## src/rtl/alu_lockstep_scheduler.sv

```systemverilog
// Shares a dual-lane lockstep 4-bit ALU between two requesters.
// Grants round-robin, drives identical operands to both lanes, waits the ALU
// latency, compares the lanes and retries on mismatch up to MAX_RETRY times.
// Ports:
//   wb_clk_i, wb_rst_i        clock, async active-high reset
//   req_valid/req_ready       per-requester request handshake (ready is combinational)
//   req_a0/b0/sel0, a1/b1/sel1 requester operands and ALU select
//   rsp_valid/rsp_ready       per-requester response handshake
//   rsp_data/carry/err        lane-1 result, lane-1 carry, final-compare mismatch
//   alu_a/alu_b/alu_sel       operands fanned to both lanes
//   alu_out1/2, alu_cout1/2   lane results
//   mismatch_cnt, clr_cnt     saturating mismatch count and its synchronous clear
//   busy                      high whenever not IDLE
module alu_lockstep_scheduler #(
    parameter int unsigned ALU_LATENCY = 1,
    parameter int unsigned MAX_RETRY   = 2,
    parameter int unsigned CNT_W       = 8
) (
    input  logic             wb_clk_i,
    input  logic             wb_rst_i,
    input  logic [1:0]       req_valid,
    output logic [1:0]       req_ready,
    input  logic [3:0]       req_a0,
    input  logic [3:0]       req_b0,
    input  logic [1:0]       req_sel0,
    input  logic [3:0]       req_a1,
    input  logic [3:0]       req_b1,
    input  logic [1:0]       req_sel1,
    output logic [1:0]       rsp_valid,
    input  logic [1:0]       rsp_ready,
    output logic [3:0]       rsp_data,
    output logic             rsp_carry,
    output logic             rsp_err,
    output logic [3:0]       alu_a,
    output logic [3:0]       alu_b,
    output logic [1:0]       alu_sel,
    input  logic [3:0]       alu_out1,
    input  logic [3:0]       alu_out2,
    input  logic             alu_cout1,
    input  logic             alu_cout2,
    output logic [CNT_W-1:0] mismatch_cnt,
    input  logic             clr_cnt,
    output logic             busy
);

    localparam int unsigned LAT_W = (ALU_LATENCY > 0) ? $clog2(ALU_LATENCY + 1) : 1;
    localparam int unsigned RTY_W = (MAX_RETRY > 0) ? $clog2(MAX_RETRY + 1) : 1;

    typedef enum logic [1:0] {IDLE, EXEC, RESP} state_t;

    state_t             state_q, state_d;
    logic               gnt_q, gnt_d;
    logic               last_q, last_d;
    logic [LAT_W-1:0]   wait_q, wait_d;
    logic [RTY_W-1:0]   retry_q, retry_d;
    logic [3:0]         alu_a_q, alu_a_d;
    logic [3:0]         alu_b_q, alu_b_d;
    logic [1:0]         alu_sel_q, alu_sel_d;
    logic [1:0]         rsp_valid_q, rsp_valid_d;
    logic [3:0]         rsp_data_q, rsp_data_d;
    logic               rsp_carry_q, rsp_carry_d;
    logic               rsp_err_q, rsp_err_d;
    logic [CNT_W-1:0]   cnt_q, cnt_d;
    logic               busy_q, busy_d;
    logic [1:0]         req_ready_c;
    logic               gnt_sel_c;
    logic               mismatch_c;

    // Both valid: alternate away from the last served requester; otherwise take the one asking.
    always_comb begin
        gnt_sel_c = 1'b0;
        if (req_valid == 2'b11) gnt_sel_c = ~last_q;
        else                    gnt_sel_c = req_valid[1];
    end

    assign mismatch_c = (alu_out1 != alu_out2) || (alu_cout1 != alu_cout2);

    // Next-state and datapath updates.
    always_comb begin
        state_d     = state_q;
        gnt_d       = gnt_q;
        last_d      = last_q;
        wait_d      = wait_q;
        retry_d     = retry_q;
        alu_a_d     = alu_a_q;
        alu_b_d     = alu_b_q;
        alu_sel_d   = alu_sel_q;
        rsp_valid_d = rsp_valid_q;
        rsp_data_d  = rsp_data_q;
        rsp_carry_d = rsp_carry_q;
        rsp_err_d   = rsp_err_q;
        cnt_d       = cnt_q;
        req_ready_c = 2'b00;

        case (state_q)
            IDLE: begin
                if (req_valid != 2'b00) begin
                    req_ready_c[gnt_sel_c] = 1'b1;
                    gnt_d     = gnt_sel_c;
                    alu_a_d   = gnt_sel_c ? req_a1   : req_a0;
                    alu_b_d   = gnt_sel_c ? req_b1   : req_b0;
                    alu_sel_d = gnt_sel_c ? req_sel1 : req_sel0;
                    wait_d    = LAT_W'(ALU_LATENCY);
                    retry_d   = '0;
                    state_d   = EXEC;
                end
            end
            EXEC: begin
                if (wait_q != '0) begin
                    wait_d = wait_q - LAT_W'(1);
                end else begin
                    if (mismatch_c && (cnt_q != '1)) cnt_d = cnt_q + CNT_W'(1);
                    if (mismatch_c && (retry_q < RTY_W'(MAX_RETRY))) begin
                        retry_d = retry_q + RTY_W'(1);
                        wait_d  = LAT_W'(ALU_LATENCY);
                    end else begin
                        rsp_data_d  = alu_out1;
                        rsp_carry_d = alu_cout1;
                        rsp_err_d   = mismatch_c;
                        rsp_valid_d = gnt_q ? 2'b10 : 2'b01;
                        state_d     = RESP;
                    end
                end
            end
            RESP: begin
                if (rsp_ready[gnt_q]) begin
                    rsp_valid_d = 2'b00;
                    last_d      = gnt_q;
                    state_d     = IDLE;
                end
            end
            default: state_d = IDLE;
        endcase

        // Clear wins over a same-cycle increment.
        if (clr_cnt) cnt_d = '0;

        busy_d = (state_d != IDLE);
    end

    // State and output registers; last_q resets to 1 so requester 0 wins first contention.
    always_ff @(posedge wb_clk_i or posedge wb_rst_i) begin
        if (wb_rst_i) begin
            state_q     <= IDLE;
            gnt_q       <= 1'b0;
            last_q      <= 1'b1;
            wait_q      <= '0;
            retry_q     <= '0;
            alu_a_q     <= '0;
            alu_b_q     <= '0;
            alu_sel_q   <= '0;
            rsp_valid_q <= '0;
            rsp_data_q  <= '0;
            rsp_carry_q <= 1'b0;
            rsp_err_q   <= 1'b0;
            cnt_q       <= '0;
            busy_q      <= 1'b0;
        end else begin
            state_q     <= state_d;
            gnt_q       <= gnt_d;
            last_q      <= last_d;
            wait_q      <= wait_d;
            retry_q     <= retry_d;
            alu_a_q     <= alu_a_d;
            alu_b_q     <= alu_b_d;
            alu_sel_q   <= alu_sel_d;
            rsp_valid_q <= rsp_valid_d;
            rsp_data_q  <= rsp_data_d;
            rsp_carry_q <= rsp_carry_d;
            rsp_err_q   <= rsp_err_d;
            cnt_q       <= cnt_d;
            busy_q      <= busy_d;
        end
    end

    assign req_ready    = req_ready_c;
    assign rsp_valid    = rsp_valid_q;
    assign rsp_data     = rsp_data_q;
    assign rsp_carry    = rsp_carry_q;
    assign rsp_err      = rsp_err_q;
    assign alu_a        = alu_a_q;
    assign alu_b        = alu_b_q;
    assign alu_sel      = alu_sel_q;
    assign mismatch_cnt = cnt_q;
    assign busy         = busy_q;

endmodule

```

## config.mk

```make
export PLATFORM = asap7
export DESIGN_NAME = alu_lockstep_scheduler
export DESIGN_NICKNAME = d
export VERILOG_FILES = /design/src/rtl/alu_lockstep_scheduler.sv
export SDC_FILE = /design/constraint.sdc
export NUM_CORES = 1
export LEC_CHECK = 0
export ABC_AREA = 1
export BUFFER_PORTS_ARGS = -buffer_cell BUFx3_ASAP7_75t_R
export CAP_MARGIN = 20
export CORE_MARGIN = 2
export CORE_UTILIZATION = 45
export CORNER = WC
export DETAILED_ROUTE_END_ITERATION = 8
export PLACE_DENSITY = 0.74
export SYNTH_ARGS = -nofsm -noshare
export SYNTH_HDL_FRONTEND = slang
export SYNTH_SLANG_ARGS = --single-unit
```

## constraint.sdc

```tcl
# times in ps, capacitances in fF
create_clock -name wb_clk_i -period 420 [get_ports wb_clk_i]
set_clock_uncertainty 20 [all_clocks]
set_input_delay 126 -clock wb_clk_i [delete_from_list [all_inputs] [get_ports wb_clk_i]]
set_output_delay 126 -clock wb_clk_i [all_outputs]
set_load 0.5 [all_outputs]
```

# After elaboration in Yosys (flattened, before gate mapping)
# Cells that the tools add are included.
# classes
add_sub_neg	3
order_cmp	4
eq_ne	12
muxes	32
bitwise_logic	3
reduce_logical	18
# op_table
cell	n
$mux W8	4
$mux W2	14
$ne A2 B2 Y1 const B	6
$reduce_bool A2 Y1	6
$add A8 B1 Y8 const B	1
$mux W4	2
$ne A8 B8 Y1 const B	1
$pmux W2 S2	2
$reduce_and A4 Y1	2
$mux W1	7
$pmux W2 S3	1
$reduce_and A2 Y1	3
$reduce_and A3 Y1	2
$eq A2 B2 Y1 const B	2
$lt A1 B2 Y1 const B	2
$ne A4 B4 Y1	1
$logic_and A1 B1 Y1	3
$not A1 Y1	3
$add A2 B1 Y2 const B	1
$eq A2 B1 Y1 const B	1
$logic_not A2 Y1	1
$lt A2 B2 Y1 const B	1
$pmux W1 S2	1
$demux W1 S1	1
other kinds (4)	4
# word_totals
reg_bits	34
input_bits	37
out_inout_bits	29
word_cells	86

# Logic depth before layout (Yosys ltp)
# logic_depth
word_depth	8
ltp_mapped	8
mapped_depth_nobuf	8

# Least setup slack after synthesis
# Ideal clock, no wire load.
# synth_path
path_type	input port to flip-flop
start	input port alu_out1[1]
end	register cnt_q[0], in the netlist mismatch_cnt[0]
setup_ps	36.4
arrival_time_ps	351.7
required_ps	363.6
setup_slack_ps	11.8
cell_stages	7
path_buffers	0
cell_sequence	INVx2 > OR2x2 > NAND3x1 > OAI21x1 > AOI21x1 > NOR2x1 > NOR2x2
# synth_via
elab_chain_len	5
# synth_rtl
item	line	text
from (decl)	37	input logic [3:0] alu_out1,
$ne A4 B4 Y1	76	assign mismatch_c = (alu_out1 != alu_out2) || (alu_cout1 != alu_cout2);
$logic_or A1 B1 Y1	76	
$logic_and A1 B1 Y1	112	if (mismatch_c && (cnt_q != '1)) cnt_d = cnt_q + CNT_W'(1);
$reduce_bool A2 Y1 (no line)	-	
$reduce_and A3 Y1 (no line)	-	
to (signal assigned)	171	cnt_q <= cnt_d;
to (decl)	63	logic [CNT_W-1:0] cnt_q, cnt_d;
# Every way passes these cells.
# A chain may end at the register's enable or synchronous reset.

# Worst setup path after layout
# layout_path
start	register state_q[0]
end	output port req_ready[1]
# layout_via
elab_chain_len	2
# layout_rtl
item	line	text
from (decl)	51	state_t state_q, state_d;
from (signal assigned)	159	state_q <= state_d;
$logic_not A2 Y1	95	case (state_q)
$mux W2	95	
to (decl)	22	output logic [1:0] req_ready,
# Every way passes these cells.

==> results.cfg <==
[grt]
use_m2_pct = 9.98
grt_max_degree = 24
gr-usage-m4_pct = 3.33
grt_usage_pct = 5.34
grt_remaining_overflow = 0
grt_use_m3_pct = 10.2
first_global_vias = 2185
busiest_layer = M3
grt_pass1_wl_um = 1030

[power_and_ir_drop]
p_leak_nw = 447
ir_worst_vdd_v = 0.00228
power.density_nw_per_um2 = 9800

[final_layout]
drive_gt1_share_pct = 44.7
diodes = 0
fill_cells = 380
synthToLayoutAreaGrowth_pct = 42.5
nNetsFinal = 378

[synth]
avgSynthCellArea_um2 = 0.146
yosysMostFrequentCell = INVx1
synth.area.top_cells = DFFASRHQNx1 44%, OAI21x1 10%, INVx1 5.6%
yosysSeqAreaShare_pct = 43.8
yosys.area.top_type = DFFASRHQNx1
netlist_area_um2 = 29.4
synth_cell_type_count = 29
synth_top_area_share_pct = 43.8
yosys_warnings = 1
ys.flop_type = DFFASRHQNx1
syn_inst = 201
synth_common_cells = 38 x INVx1, 34 x DFFASRHQNx1, 26 x OAI21x1
synthArstFlopShare_pct = 100
synth-seq-cells = 34

[setup_path]
worstSetupStartpointType = flop
criticalPathCategory = flop to output port
worst_setup_path_end_kind = output port
cp_max_fo = 3
arrival_ps = 313
critical_path_required_ps = 274

[routing]
dr.pass1.iters = 3
ant_nets = 0
wirelength_um = 625
routedWlPerCell_um = 1.56
vias = 2170
drt-initial-drc-count = 65
vias_per_cell = 5.43
drc = 0

[floorplan]
die_x_um = 12.1
io_pins = 66
die_area_um2 = 146
rows = 29
fp.coreArea_um2 = 62.6
initial_core_util_pct = 47.0
die_h_um = 12.1

[cts]
cts_buffer_depth = 2
path_clk_slew_ps = 47
htree_levels = 2
clock_sinks = 34
cts_tree = done
clock_latency_ps = 76
root_buffer = BUFx2
cts_made_buffers = 5
cts_hold_buffers = 0

[sta]
tns_ps = -77.1
timing.final.crit_share_pct = 109
fin_crit_ps = 459
slew-limit-headroom_pct = 70.9
worstMarginPinSlew_ps = 93.0
report.final.slew_viol_count = 0
fmax_mhz = 2180
finalHoldViolCount = 0
setup_ws_ps = -39.5
hold_ws_ps = 34.5
rsz0062_at_grt = yes
setup_violations = 2

[placement]
place.gp.congestion = 0.579
port_buffers = 65
hpwlAfterDp_um = 530

[run_status]
violations = negative setup slack
outcome = finished, violations left

[min_path]
hp-class = input pin to asynchronous set/reset pin

[run]
maxCapViolations = 0
[area by class of cell]
cell class	instances	area (µm²)	area share, %
tie	34	1.49	3.54
timing repair buffer	104	9.01	21.5
multi-input combinational	117	13.9	33.2
clock buffer	8	0.816	1.95
tap	58	1.69	4.03
sequential	34	12.9	30.7
inverter	45	2.13	5.07
[logic make-up (layout without fill, tap and decap cells)]
| group | count (synthesis) | after routing | synth area share, % |
|---|---|---|---|
| buffers and inverters | 49 | 157 | 8.96 |
| AND/OR/NAND/NOR | 58 | 58 | 22.5 |
| AO/OA/AOI/OAI | 53 | 53 | 21.1 |
| XOR/XNOR | 6 | 6 | 3.47 |
| other | 1 | 34 | 0.149 |
| flip-flops | 34 | 34 | 43.8 |
[routing by layer]
layer | vias up | routed length, µm
M1 | 874 | -
M2 | 1150 | 219
M3 | 107 | 288
M4 | 39 | 70
M5 | 0 | 47
M6 | 0 | 0
M7 | - | 0
[layout by cell type, fill, tap and decap left out, drive strengths merged]
cell type,netlist,layout
NAND3,7,7
OAI21,26,26
OAI22,3,3
NOR3,2,2
AND3,3,3
OR3,2,2
AOI21,5,5
NOR2,20,20
DFFASRHQN,34,34
AO21,8,8
AND2,11,11
TIEHI,1,34
NAND2,12,12
XNOR2,4,4
AO221,8,8
OA21,3,3
OR2,1,1
BUF,4,112
INV,45,45
XOR2,2,2
[where the power goes]
part           internal, mW  switching (mW)
Clock                0.0253          0.0238
Combinational         0.121           0.108
Sequential            0.113          0.0191
Total                 0.260           0.151
[registers in the layout, summed over array words and instances (netlist names), 2 cells and up]
signal / count
mismatch_cnt: 8
alu_a: 4
alu_b: 4
rsp_data: 4
alu_sel: 2
retry_q: 2
rsp_valid: 2
state_q: 2
[what timing repair did]
action                     4_1_cts  5_1_grt
cloned                           0        0
setup buffers                    7        4
gates resized for setup          1        8
setup endpoints to repair        6       16
pin swaps                        2        2
[through the flow]
step                      area [µm²]  setup WS (ps)  std cells  power (mW)  util (%)
after global routing            42.0          -55.1        400       0.431      67.1
final                           42.0          -39.5        400       0.411      67.1
after global placement          40.2          -10.7        381       0.351      64.2
after detailed placement        40.2          -15.1        381       0.353      64.2
after CTS                       41.5          -41.2        396       0.408      66.3
after floorplan                 30.9           11.8        234       0.274         -
[worst max-delay path, stage by stage (launching register included)]
cell and delay [ps]:
DFFASRHQNx1 102, INVx2 18, OR3x2 67, NOR2x2 21
BUFx3 28
[worst paths after layout]
kind                        startpoint  slack (ps)           end  depth (start not counted)
setup / recovery            state_q[0]         -39  req_ready[1]                          4
hold / removal                wb_rst_i          35      alu_a[1]                          2
setup reg to reg            state_q[0]          19    retry_q[1]                          7
hold reg to reg            rsp_data[2]          60   rsp_data[2]                          1
max in group asynchronous     wb_rst_i         247  rsp_valid[0]                          3
min in group wb_clk_i        req_b0[0]          50      alu_b[0]                          3
No activity file was read; power rests on OpenSTA's default activity.
